File: config.mk
export PLATFORM = asap7
export DESIGN_NAME = redirect_sequencer
export DESIGN_NICKNAME = d
export VERILOG_FILES = /design/src/rtl/redirect_sequencer_pkg.sv /design/src/rtl/redirect_sequencer_seq_timer.sv /design/src/rtl/redirect_sequencer.sv
export SDC_FILE = /design/constraint.sdc
export NUM_CORES = 1
export LEC_CHECK = 0
export BUFFER_PORTS_ARGS = -buffer_cell BUFx4_ASAP7_75t_R
export CORE_MARGIN = 2
export CORE_UTILIZATION = 47
export CORNER = BC
export CTS_CLUSTER_DIAMETER = 40
export CTS_CLUSTER_SIZE = 30
export DETAILED_ROUTE_END_ITERATION = 10
export HOLD_SLACK_MARGIN = 6.0
export PLACE_DENSITY = 0.79
export SYNTH_ARGS = -nofsm -noshare
export SYNTH_HDL_FRONTEND = slang
export SYNTH_SLANG_ARGS = --single-unit
File: constraint.sdc
# times in ps, capacitances in fF
create_clock -name clk -period 275 [get_ports clk]
set_clock_uncertainty 5 [all_clocks]
set_input_delay 13.75 -clock clk [delete_from_list [all_inputs] [get_ports clk]]
set_output_delay 13.75 -clock clk [all_outputs]
set_load 1 [all_outputs]
File: src/rtl/redirect_sequencer_pkg.sv
// rtl/redirect_sequencer_pkg.sv - shared encodings and helpers for the redirect sequencer
//
// Purpose:
//   State and source encodings shared by the sequencer top and its timer, plus
//   the timer width and a helper that turns a cycle count into a timer preload.
// Contents:
//   rs_state_e  : RS_IDLE / RS_FLUSH / RS_DRAIN / RS_REDIRECT
//   rs_src_e    : SRC_BP / SRC_JALR (winning redirect source)
//   TIMER_W     : width of the shared hold/drain down-counter
//   timer_load  : preload value so that the timer reaches zero on the Nth cycle

package redirect_sequencer_pkg;

  typedef enum logic [1:0] {
    RS_IDLE     = 2'd0,
    RS_FLUSH    = 2'd1,
    RS_DRAIN    = 2'd2,
    RS_REDIRECT = 2'd3
  } rs_state_e;

  typedef enum logic {
    SRC_BP   = 1'b0,
    SRC_JALR = 1'b1
  } rs_src_e;

  localparam int TIMER_W = 8;

  // A state that must last `count` cycles preloads count-1: the first cycle
  // sees count-1, the last cycle sees zero and takes the exit.
  function automatic logic [TIMER_W-1:0] timer_load(input int count);
    return TIMER_W'(count - 1);
  endfunction

endpackage

File: src/rtl/redirect_sequencer_seq_timer.sv
// rtl/redirect_sequencer_seq_timer.sv - loadable saturating down-counter with zero flag
//
// Purpose:
//   Times both the flush hold window and the store-drain window. Load has
//   priority over decrement; the count saturates at zero.
// Ports:
//   clk, rst   : clock, synchronous active-high reset (count -> 0)
//   en         : global enable; low freezes the count
//   load       : preload count with load_val
//   load_val   : preload value
//   dec        : decrement by one (ignored at zero)
//   zero       : count currently equals zero

module redirect_sequencer_seq_timer
  import redirect_sequencer_pkg::*;
(
  input  logic               clk,
  input  logic               rst,
  input  logic               en,
  input  logic               load,
  input  logic [TIMER_W-1:0] load_val,
  input  logic               dec,
  output logic               zero
);

  logic [TIMER_W-1:0] cnt_q;
  logic [TIMER_W-1:0] cnt_d;

  always_comb begin
    cnt_d = cnt_q;
    if (load) begin
      cnt_d = load_val;
    end else if (dec && (cnt_q != '0)) begin
      cnt_d = cnt_q - TIMER_W'(1);
    end
  end

  always_ff @(posedge clk) begin
    if (rst) begin
      cnt_q <= '0;
    end else if (en) begin
      cnt_q <= cnt_d;
    end
  end

  assign zero = (cnt_q == '0);

endmodule

File: src/rtl/redirect_sequencer.sv
// rtl/redirect_sequencer.sv - flush / store-drain / redirect sequencing after a control-flow redirect
//
// Purpose:
//   Arbitrates branch-mispredict and JALR redirects, broadcasts a flush for
//   FLUSH_HOLD cycles, waits for committed stores to drain (bounded by
//   DRAIN_MAX), then issues one redirect pulse to IF. All outputs are flops.
// Parameters:
//   FLUSH_HOLD (1..7), DRAIN_MAX (1..255)
// Ports:
//   clk, rst        : clock, synchronous active-high reset
//   rdy             : global enable; low freezes state and outputs
//   bp_req/target   : predictor mispredict pulse and correct fetch address
//   jalr_req/target : ROB JALR redirect pulse and target (bit 0 clear)
//   lsb_store_busy  : committed store still in flight
//   flush_all       : flush strobe to all flushable units
//   redirect_valid  : one-cycle redirect pulse to IF
//   redirect_addr   : fetch address; holds until the next redirect
//   seq_busy        : high whenever a sequence is in progress (stalls commit)
//   drain_timeout   : sticky; drain window expired with a store still busy
// Build option:
//   REDIRECT_STATS_EN adds bp_flush_cnt, jalr_flush_cnt and drop_cnt outputs.

module redirect_sequencer
  import redirect_sequencer_pkg::*;
#(
  parameter int FLUSH_HOLD = 1,
  parameter int DRAIN_MAX  = 64
) (
  input  logic        clk,
  input  logic        rst,
  input  logic        rdy,
  input  logic        bp_req,
  input  logic [31:0] bp_target,
  input  logic        jalr_req,
  input  logic [31:0] jalr_target,
  input  logic        lsb_store_busy,
  output logic        flush_all,
  output logic        redirect_valid,
  output logic [31:0] redirect_addr,
  output logic        seq_busy,
  output logic        drain_timeout
`ifdef REDIRECT_STATS_EN
  ,
  output logic [31:0] bp_flush_cnt,
  output logic [31:0] jalr_flush_cnt,
  output logic [15:0] drop_cnt
`endif
);

  localparam logic [TIMER_W-1:0] FLUSH_LOAD = timer_load(FLUSH_HOLD);
  localparam logic [TIMER_W-1:0] DRAIN_LOAD = timer_load(DRAIN_MAX);

  rs_state_e          state_q, state_d;
  rs_src_e            src_q, src_d;
  logic [31:0]        target_q, target_d;

  logic               flush_all_q, flush_all_d;
  logic               redirect_valid_q, redirect_valid_d;
  logic [31:0]        redirect_addr_q, redirect_addr_d;
  logic               seq_busy_q, seq_busy_d;
  logic               drain_timeout_q, drain_timeout_d;

  logic               tmr_load;
  logic [TIMER_W-1:0] tmr_load_val;
  logic               tmr_dec;
  logic               tmr_zero;
  logic               timeout_set;
  logic [31:0]        issue_addr;

  redirect_sequencer_seq_timer u_timer (
    .clk      (clk),
    .rst      (rst),
    .en       (rdy),
    .load     (tmr_load),
    .load_val (tmr_load_val),
    .dec      (tmr_dec),
    .zero     (tmr_zero)
  );

  // Sequencer FSM and arbiter. bp_req beats jalr_req: the JALR is younger
  // and is squashed by the flush anyway.
  always_comb begin
    state_d      = state_q;
    src_d        = src_q;
    target_d     = target_q;
    tmr_load     = 1'b0;
    tmr_load_val = '0;
    tmr_dec      = 1'b0;
    timeout_set  = 1'b0;

    case (state_q)
      RS_IDLE: begin
        if (bp_req || jalr_req) begin
          state_d      = RS_FLUSH;
          src_d        = bp_req ? SRC_BP : SRC_JALR;
          target_d     = bp_req ? bp_target : jalr_target;
          tmr_load     = 1'b1;
          tmr_load_val = FLUSH_LOAD;
        end
      end
      RS_FLUSH: begin
        if (tmr_zero) begin
          state_d      = RS_DRAIN;
          tmr_load     = 1'b1;
          tmr_load_val = DRAIN_LOAD;
        end else begin
          tmr_dec = 1'b1;
        end
      end
      RS_DRAIN: begin
        // A store going idle always wins over an expiring window, so the
        // timeout flag only reports a genuinely stuck store.
        if (!lsb_store_busy) begin
          state_d = RS_REDIRECT;
        end else if (tmr_zero) begin
          state_d     = RS_REDIRECT;
          timeout_set = 1'b1;
        end else begin
          tmr_dec = 1'b1;
        end
      end
      RS_REDIRECT: begin
        state_d = RS_IDLE;
      end
      default: begin
        state_d = RS_IDLE;
      end
    endcase
  end

  // JALR targets arrive with bit 0 already clear; re-clearing keeps a
  // misbehaving producer from fetching a halfword-odd address.
  assign issue_addr = (src_q == SRC_JALR) ? {target_q[31:1], 1'b0} : target_q;

  // Outputs are decoded from the next state so they land in flops aligned
  // with the state they describe.
  always_comb begin
    flush_all_d      = (state_d == RS_FLUSH);
    redirect_valid_d = (state_d == RS_REDIRECT);
    seq_busy_d       = (state_d != RS_IDLE);
    drain_timeout_d  = drain_timeout_q | timeout_set;
    redirect_addr_d  = redirect_addr_q;
    if (state_d == RS_REDIRECT) begin
      redirect_addr_d = issue_addr;
    end
  end

  always_ff @(posedge clk) begin
    if (rst) begin
      state_q          <= RS_IDLE;
      src_q            <= SRC_BP;
      target_q         <= '0;
      flush_all_q      <= 1'b0;
      redirect_valid_q <= 1'b0;
      redirect_addr_q  <= '0;
      seq_busy_q       <= 1'b0;
      drain_timeout_q  <= 1'b0;
    end else if (rdy) begin
      state_q          <= state_d;
      src_q            <= src_d;
      target_q         <= target_d;
      flush_all_q      <= flush_all_d;
      redirect_valid_q <= redirect_valid_d;
      redirect_addr_q  <= redirect_addr_d;
      seq_busy_q       <= seq_busy_d;
      drain_timeout_q  <= drain_timeout_d;
    end
  end

  assign flush_all      = flush_all_q;
  assign redirect_valid = redirect_valid_q;
  assign redirect_addr  = redirect_addr_q;
  assign seq_busy       = seq_busy_q;
  assign drain_timeout  = drain_timeout_q;

`ifdef REDIRECT_STATS_EN
  logic [31:0] bp_flush_cnt_q, bp_flush_cnt_d;
  logic [31:0] jalr_flush_cnt_q, jalr_flush_cnt_d;
  logic [15:0] drop_cnt_q, drop_cnt_d;
  logic [1:0]  drop_inc;

  // Dropped requests: the arbitration loser in IDLE, or every request that
  // arrives while a sequence is already running.
  always_comb begin
    bp_flush_cnt_d   = bp_flush_cnt_q;
    jalr_flush_cnt_d = jalr_flush_cnt_q;
    if (state_q == RS_IDLE) begin
      drop_inc = {1'b0, bp_req & jalr_req};
    end else begin
      drop_inc = {1'b0, bp_req} + {1'b0, jalr_req};
    end
    if ((state_q == RS_IDLE) && (state_d == RS_FLUSH)) begin
      if (src_d == SRC_BP) begin
        bp_flush_cnt_d = bp_flush_cnt_q + 32'd1;
      end else begin
        jalr_flush_cnt_d = jalr_flush_cnt_q + 32'd1;
      end
    end
    drop_cnt_d = drop_cnt_q + 16'(drop_inc);
  end

  always_ff @(posedge clk) begin
    if (rst) begin
      bp_flush_cnt_q   <= '0;
      jalr_flush_cnt_q <= '0;
      drop_cnt_q       <= '0;
    end else if (rdy) begin
      bp_flush_cnt_q   <= bp_flush_cnt_d;
      jalr_flush_cnt_q <= jalr_flush_cnt_d;
      drop_cnt_q       <= drop_cnt_d;
    end
  end

  assign bp_flush_cnt   = bp_flush_cnt_q;
  assign jalr_flush_cnt = jalr_flush_cnt_q;
  assign drop_cnt       = drop_cnt_q;
`endif

endmodule

==> results of run 1 <==
power groups by stage:
stage | Combinational (mW) | Sequential (mW) | Clock (mW)
after floorplan | 0.164 | 0.522 | 0
after global placement | 0.221 | 0.525 | 0
after detailed placement | 0.224 | 0.526 | 0
after CTS | 0.269 | 0.510 | 0.292
after global routing | 0.284 | 0.512 | 0.305
final | 0.271 | 0.510 | 0.289
stage by stage:
stage          instances  area (µm²)  setup slack [ps]
2_1_floorplan        416        54.7              79.9
3_3_place_gp         575        65.9              67.0
3_5_place_dp         575        65.9              62.9
4_1_cts              695        75.3              40.8
5_1_grt              696        75.3              25.6
6_report             696        75.3              35.0
area by class of cell:
type                       instances  area (µm²)  share of cell area [%]
timing repair buffer             219        19.3                    25.6
clock inverter                     2       0.146                   0.194
clock buffer                      13        1.57                    2.09
tap                               78        2.27                    3.02
sequential                        79        23.0                    30.6
inverter                          76        3.32                    4.41
multi-input combinational        229        25.7                    34.1
worst min-delay path by stage:
stage	start	to	slack (ps)	depth (start not counted)
3_5_place_dp	u_timer.cnt_q[7]$_SDFFE_PP0P_	u_timer.cnt_q[7]$_SDFFE_PP0P_	33	1
4_1_cts	bp_target[14]	target_q[14]$_SDFFE_PP0P_	6	5
5_1_grt	bp_target[12]	target_q[12]$_SDFFE_PP0P_	6	5
6_report	bp_target[3]	target_q[3]$_SDFFE_PP0P_	7	5
3_3_place_gp	u_timer.cnt_q[7]$_SDFFE_PP0P_	u_timer.cnt_q[7]$_SDFFE_PP0P_	33	1
2_1_floorplan	jalr_target[0]	target_q[0]$_SDFFE_PP0P_	27	3
sequential cells by signal, summed over array words and instances (netlist names):
register,count
redirect_addr,32
target_q,32
u_timer.cnt_q,8
state_q,2
drain_timeout,1
flush_all,1
redirect_valid,1
seq_busy,1
src_q,1
worst max-delay path: stages (launching register included):
cell,delay (ps)
DFFHQNx1,58
OA21x2,22
AND3x1,37
BUFx6f,29
OA211x2,29
BUFx2,14
AOI211x1,10
BUFx2,18
layer usage:
metal | up-vias | wire length [µm]
M1 | 1792 | -
M2 | 2228 | 412
M3 | 219 | 613
M4 | 77 | 128
M5 | 0 | 87
M6 | 0 | 0
M7 | - | 0
repair_timing:
action,in CTS,in global routing
hold endpoints to repair,38,1
hold buffers,105,1
setup endpoints to repair,0,0
placed cells by master (no fill, tap or decap), drive strengths merged:
cell type,count
AND3,6
AOI22,1
OA211,68
BUF,232
AND2,5
AO32,3
DFFHQN,79
AOI211,32
OAI21,3
NOR2,9
OR2,2
INV,78
AND4,1
OR4,1
AO21,8
OR3,3
AND5,1
OA21,5
AOI21,9
NAND2,71
AO22,1
synthesized netlist by cell type (all sizes together) (5+ instances only):
master	n	share of area, %
INV	76	6.1
DFFHQN	79	42
NOR2	9	1.4
BUF	32	4.8
AO21	8	1.3
OA211	68	14
OA21	5	0.93
AOI211	32	10
NAND2	71	11
AND3	6	0.96
AOI21	9	1.9
AND2	5	0.80
logic make-up after synthesis:
| family | synth area share, % |
|---|---|
| AO/OA/AOI/OAI | 30.6 |
| buffers and inverters | 10.9 |
| AND/OR/NAND/NOR | 16.4 |
| flip-flops | 42.1 |
==> impl_metrics.ini, run 1 <==
[clocking]
htreeDepth = 3
cts-root-buf = BUFx4
cts_tree = done
cts.repair.resized = 0
cts_buffers = 9
cts_setup_buffers = 0
clockBufferDepth = 2
clk_pin_slew_worst_paths_ps = 18
clock_sinks = 79
clkLatencyLatePin_ps = 46

[setup_path]
critPathLaunch = state_q[0]$_SDFFE_PP0P_
path_max_fanout = 19
r2r_slack_ps = 35
critical_path_class = register to register
start_kind = register
reg2reg_depth = 7
r2r_start = state_q[0]$_SDFFE_PP0P_
crit_end = target_q[25]$_SDFFE_PP0P_
required_ps = 309
crit_path_end_kind = register
crit_arrival_ps = 274
rr_endpoint = target_q[25]$_SDFFE_PP0P_

[drt]
first_pass_iters = 4
wire_per_inst_um = 1.78
vias = 4316
drc = 0
ant_nets = 0
viasPerCell = 6.20
drt_iter0_markers = 105
drt_wl_total_um = 1240

[power_and_ir_drop]
p_leak_nw = 47.4
ir_worst_vdd_mv = 5.57
clkPwrFrac_pct = 27.0
switching_share_pct = 27.1
finalPower_mw = 1.07
pwr-share-comb_pct = 25.3
p_switching_mw = 0.290
power.density_nw_per_um2 = 14200
internal-power_mw = 0.780
seqPwrFrac_pct = 47.7

[global_route]
use_m3_pct = 14.5
busiest_layer = M3
grt_pass1_vias = 4304
grt_pass1_wl_um = 2000
grt-ovfl-total = 0
grt_usage_pct = 7.00
use_m4_pct = 3.22
grt_max_degree = 42
use_m2_pct = 13.0

[timing]
hold_slack_ps = 7.12
worst_pin_slew_ps = 149
rsz0062_at_grt = false
drv_slew = 0
finalHoldViolations = 0
setup_viol = 0
slew_headroom_pct = 53.4
finalCritPeriodShare_pct = 87.3
finalCriticalPeriod_ps = 240
finalSetupTns_ps = 0
fmax_mhz = 4170

[finish]
n_antenna_cell = 0
layout.nets = 684
syn_to_final_growth_pct = 37.7
layout-drive-gt1-share_pct = 51.1
fin_util_pct = 66.9
fillCellCount = 554

[floorplan]
start_util_pct = 48.6
core_um2 = 113
rows = 39
io_pins = 106
die_w_um = 14.8
die_h_um = 14.8
die_area_um2 = 219

[place]
dpl.hpwl_um = 864
gp_routability_congestion = 0.557
port_buffers = 105

[run]
drv_cap = 0

[synth]
syn_inst = 416
yosysUniqueCellTypes = 24
synth_area_um2 = 54.7
synth_nets = 486
syn_area_per_cell_um2 = 0.132
ys_ff_latch = 79
synthArstFlopShare_pct = 0
ys.warnings.count = 1
ys_seq_area_share_pct = 42.1
synth_flop_cell = DFFHQNx1

[run_status]
status = complete, no violations

[hold_path]
min_path_type = input port to register
Note: power is estimated with default switching activity, not from simulation.
==> inputs of run 2 (changes only) <==
--- a/config.mk
+++ b/config.mk
@@ -6,6 +6,7 @@
 export NUM_CORES = 1
 export LEC_CHECK = 0
 export BUFFER_PORTS_ARGS = -buffer_cell BUFx4_ASAP7_75t_R
+export CAP_MARGIN = 0
 export CORE_MARGIN = 2
 export CORE_UTILIZATION = 47
 export CORNER = BC
@@ -13,7 +14,7 @@
 export CTS_CLUSTER_SIZE = 30
 export DETAILED_ROUTE_END_ITERATION = 10
 export HOLD_SLACK_MARGIN = 6.0
-export PLACE_DENSITY = 0.79
+export PLACE_DENSITY = 0.81
 export SYNTH_ARGS = -nofsm -noshare
 export SYNTH_HDL_FRONTEND = slang
 export SYNTH_SLANG_ARGS = --single-unit
==> run 2 against run 1 <==
Sequential cell count is the same. Global-route usage grew 0.33 points. Utilization grew 0.87 points. Hold slack lost 0.20 ps. Routed wire length grew 6.0%. Sequential share of layout area shrank 0.39 points. First-iteration DRC count grew 4.8%. Worst setup slack lost 4.7 ps.
==> impl_metrics.ini, run 2 (synthesis gave the netlist of run 1 again) <==
[clocking]
clockBufferDepth = 2
htreeDepth = 3
cts_tree = done
clock_sinks = 79
clkLatencyLatePin_ps = 48
clk_pin_slew_worst_paths_ps = 20
cts_setup_buffers = 0
cts-root-buf = BUFx4
cts_buffers = 9

[setup_path]
required_ps = 309
critPathLaunch = state_q[0]$_SDFFE_PP0P_
r2r_slack_ps = 30
start_kind = register
r2r_start = state_q[0]$_SDFFE_PP0P_
path_max_fanout = 18
crit_path_end_kind = register
crit_arrival_ps = 279
critical_path_class = register to register

[timing]
slew_headroom_pct = 41.6
finalCriticalPeriod_ps = 245
drv_slew = 0
setup_viol = 0
finalSetupTns_ps = 0
rsz0062_at_grt = false
finalCritPeriodShare_pct = 89.0
fmax_mhz = 4090
finalHoldViolations = 0
worst_pin_slew_ps = 187

[run]
drv_cap = 0

[global_route]
grt_max_degree = 66
grt_pass1_vias = 4389
grt_pass1_wl_um = 2060
grt_usage_pct = 7.33
grt-ovfl-total = 0

[power_and_ir_drop]
ir_worst_vdd_mv = 8.16
seqPwrFrac_pct = 45.9
pwr-share-comb_pct = 25.0
switching_share_pct = 27.4
internal-power_mw = 0.806
clkPwrFrac_pct = 29.1
power.density_nw_per_um2 = 14600
p_switching_mw = 0.305
p_leak_nw = 48.1
finalPower_mw = 1.11

[finish]
multi_input_area_um2 = 25.7
final_cell_mix = BUFx2 (118), BUFx4 (114), DFFHQNx1 (79)
regArea_um2 = 23.0
final_area_um2 = 76.3
final_common_cell = BUFx2
n_antenna_cell = 0
layout-drive-gt1-share_pct = 52.0
layout.nets = 695
fillCellCount = 489
syn_to_final_growth_pct = 39.5

[drt]
drt_iter0_markers = 110
first_pass_iters = 4
viasPerCell = 6.28
drt_wl_total_um = 1320
vias = 4437
wire_per_inst_um = 1.86
ant_nets = 0
drc = 0

[floorplan]
start_util_pct = 48.6
die_h_um = 14.8
die_w_um = 14.8
io_pins = 106
die_area_um2 = 219
rows = 39
core_um2 = 113

[run_status]
status = complete, no violations

[place]
port_buffers = 105
dpl.hpwl_um = 872
placed_cell_area_um2 = 65.7
gp_routability_congestion = 0.556

[hold_path]
worstHoldStart = bp_target[25]
min_path_type = input port to register
==> run 2: path summary, 6_finish.rpt <==
kind,to,depth (start not counted)
min,target_q[25]$_SDFFE_PP0P_,5
max reg2reg,target_q[23]$_SDFFE_PP0P_,7
max,target_q[23]$_SDFFE_PP0P_,7
min reg2reg,u_timer.cnt_q[7]$_SDFFE_PP0P_,1
==> run 2: routing by layer <==
| layer | vias to the layer above | share of wire (%) | GRT usage (%) | wire length [µm] |
|---|---|---|---|---|
| M1 | 1814 | - | - | - |
| M2 | 2313 | 31 | 12.6 | 407 |
| M3 | 234 | 51 | 16.1 | 674 |
| M4 | 76 | 11 | 3.62 | 144 |
| M5 | 0 | 6.8 | 3.25 | 89 |
| M6 | 0 | 0 | 0 | 0 |
| M7 | - | 0 | 0 | 0 |
==> run 2: final cells by class <==
type | instances | share of cell area, %
clock buffer | 12 | 2.24
clock inverter | 3 | 0.344
inverter | 76 | 4.36
multi-input combinational | 229 | 33.7
sequential | 79 | 30.2
tap | 78 | 2.98
timing repair buffer | 230 | 26.2
==> run 2: per-stage QoR <==
step | hold slack, ps | std cells | utilization (%) | setup WS (ps)
final | 6.92 | 707 | 67.8 | 30.3
after global routing | 6.34 | 707 | 67.8 | 26.8
after CTS | 6.09 | 705 | 67.7 | 37.9
after detailed placement | 33.3 | 574 | 58.4 | 62.4
after global placement | 32.8 | 574 | 58.4 | 67.5
after floorplan | 26.9 | 416 | - | 79.9
==> run 2: repair_timing <==
action,in CTS,in global routing
hold buffers,116,2
gates resized for setup,0,0
endpoints found under the hold margin,38,2
==> run 2: power groups by stage <==
stage / clock [mW] / sequential, mW / combinational, mW
after floorplan: 0 / 0.522 / 0.164
after global placement: 0 / 0.525 / 0.220
after detailed placement: 0 / 0.526 / 0.224
after CTS: 0.324 / 0.510 / 0.275
after global routing: 0.337 / 0.511 / 0.291
final: 0.323 / 0.510 / 0.278
==> run 2: worst max-delay path, cell delays in order, from the launching register on <==
cell and delay (ps):
DFFHQNx1 59, OA21x2 22, AND3x1 40, BUFx6f 30, OA211x2 29, BUFx2 15
AOI211x1 11, BUFx2 18
==> inputs of run 3 (changes only) <==
--- a/config.mk
+++ b/config.mk
@@ -5,6 +5,7 @@
 export SDC_FILE = /design/constraint.sdc
 export NUM_CORES = 1
 export LEC_CHECK = 0
+export ABC_AREA = 1
 export BUFFER_PORTS_ARGS = -buffer_cell BUFx4_ASAP7_75t_R
 export CAP_MARGIN = 0
 export CORE_MARGIN = 2
@@ -14,7 +15,7 @@
 export CTS_CLUSTER_SIZE = 30
 export DETAILED_ROUTE_END_ITERATION = 10
 export HOLD_SLACK_MARGIN = 6.0
-export PLACE_DENSITY = 0.81
+export PLACE_DENSITY = 0.8
 export SYNTH_ARGS = -nofsm -noshare
 export SYNTH_HDL_FRONTEND = slang
 export SYNTH_SLANG_ARGS = --single-unit
==> run 3 against run 2 <==
Die area increased by 3.3%. Global-route usage decreased by 0.93 points. Fmax increased by 6.3%. Non-clock buffer count fell by 82. Critical path type unchanged.
==> impl_metrics.ini, run 3 <==
[finish]
layout-drive-gt1-share_pct = 41.6
fin_cells = 679
final_common_cell = BUFx4
syn_to_final_growth_pct = 27.8
layout.nets = 664
final_cell_mix = BUFx4 (114), INVx1 (82), AOI21x1 (80)
n_antenna_cell = 0
fin_util_pct = 61.7

[synth]
syn_inst = 463
ys.warnings.count = 1
synth_common_cells = INVx1 (82), AOI21x1 (80), DFFHQNx1 (79)
yosysTopAreaCell = DFFHQNx1
synth_area_um2 = 57.2
ys_ff_latch = 79
syn_area_per_cell_um2 = 0.124
synth_most_common_cell = INVx1
yosysUniqueCellTypes = 25
synthArstFlopShare_pct = 0
synth_nets = 533
synth_top_area_share_pct = 40.3
ys_seq_area_share_pct = 40.3
synth_flop_cell = DFFHQNx1
synth_area_leaders = DFFHQNx1 (40%), AOI21x1 (16%), NAND2x1 (8.4%), OA211x2 (6.5%), INVx1 (6.3%)

[setup_path]
start_kind = register
path_max_fanout = 23
required_ps = 306
critical_path_class = register to register
crit_path_end_kind = register
crit_arrival_ps = 261

[global_route]
grt_usage_pct = 6.39
grt_max_degree = 44
grt-ovfl-total = 0
grt_pass1_wl_um = 1920
grt_pass1_vias = 4011

[floorplan]
io_pins = 106
die_area_um2 = 226
start_util_pct = 48.3
core_um2 = 118
die_h_um = 15.0
rows = 40
die_w_um = 15.0

[timing]
finalCritPeriodShare_pct = 83.7
finalCriticalPeriod_ps = 230
slew_headroom_pct = 70.8
finalHoldViolations = 0
drv_slew = 0
rsz0062_at_grt = false
fmax_mhz = 4350
finalSetupTns_ps = 0
worst_pin_slew_ps = 93.4
setup_viol = 0

[drt]
drt-m2-wl_um = 444
wl_m3_um = 550
drt_wl_total_um = 1200
vias = 4151
first_pass_iters = 4
wire_per_inst_um = 1.76
wl_m4_um = 126
ant_nets = 0
drc = 0
viasPerCell = 6.11
drt_iter0_markers = 125

[power_and_ir_drop]
finalPower_mw = 1.13
p_leak_nw = 45.9
power.density_nw_per_um2 = 15500
ir_worst_vdd_mv = 7.02

[place]
gp_routability_congestion = 0.525
dpl.hpwl_um = 907
port_buffers = 105
dp_cells = 627

[hold_path]
min_path_type = input port to register

[clocking]
clk_pin_slew_worst_paths_ps = 18
cts.repair.resized = 0
cts_tree = done
postCtsHoldBufs = 36
htreeDepth = 3
clockBufferDepth = 2
cts_setup_buffers = 0
cts-root-buf = BUFx4
cts_buffers = 9
clkLatencyLatePin_ps = 47
clock_sinks = 79

[run]
drv_cap = 0

[run_status]
status = complete, no violations
==> run 3: area by class of cell <==
cell class                 instances  area (µm²)
fill                             634        45.3
multi-input combinational        270        27.6
sequential                        79        23.0
timing repair buffer             148        14.2
inverter                          86        3.88
tap                               80        2.33
clock buffer                      13        1.78
clock inverter                     3       0.248
==> run 3: kinds of logic after synthesis <==
kind of cell / synth area share [%]
DFF: 40.3
xor gates and xnor gates: 0.280
buffers and inverters: 11.4
AOI/OAI and AO/OA: 30.9
and+or+nand+nor: 17.1
==> run 3: stage by stage <==
step                      worst slack, ps  area (µm²)  hold WS [ps]
after floorplan                      85.1        57.2          19.7
final                                44.9        73.1          4.25
after global placement               53.8        68.4          31.0
after global routing                 30.7        73.1          6.48
after detailed placement             49.6        68.4          31.2
after CTS                            49.5        73.1          6.60
==> run 3: power by group <==
group	switching, mW	leakage, nW	internal [mW]
logic	0.150	31.3	0.145
registers	0.0234	12.9	0.489
clock network	0.154	1.68	0.171
==> run 3: layer usage <==
metal	share of wire (%)	up-vias	GRT usage (%)
M6	0	0	0
M7	0	-	0
M3	46	216	12.4
M1	-	1738	-
M2	37	2122	13.3
M5	6.2	2	2.70
M4	11	73	2.95
==> run 3: worst max-delay path, stage by stage, from the launching register on <==
cell	delay, ps
DFFHQNx1	49
NAND2x1	16
NOR2x2	15
NAND2x2	14
AOI21x1	39
INVx3	27
BUFx6f	28
AOI21x1	14
==> run 3: worst paths after layout <==
kind / start / endpoint / slack [ps] / cells after the start
hold / removal: rst / u_timer.cnt_q[5]$_SDFFE_PP0P_ / 4 / 3
setup reg to reg: u_timer.cnt_q[3]$_SDFFE_PP0P_ / redirect_addr[17]$_SDFFE_PP0P_ / 45 / 7
hold reg to reg: redirect_addr[1]$_SDFFE_PP0P_ / redirect_addr[1]$_SDFFE_PP0P_ / 31 / 1
setup / recovery: u_timer.cnt_q[3]$_SDFFE_PP0P_ / redirect_addr[17]$_SDFFE_PP0P_ / 45 / 7
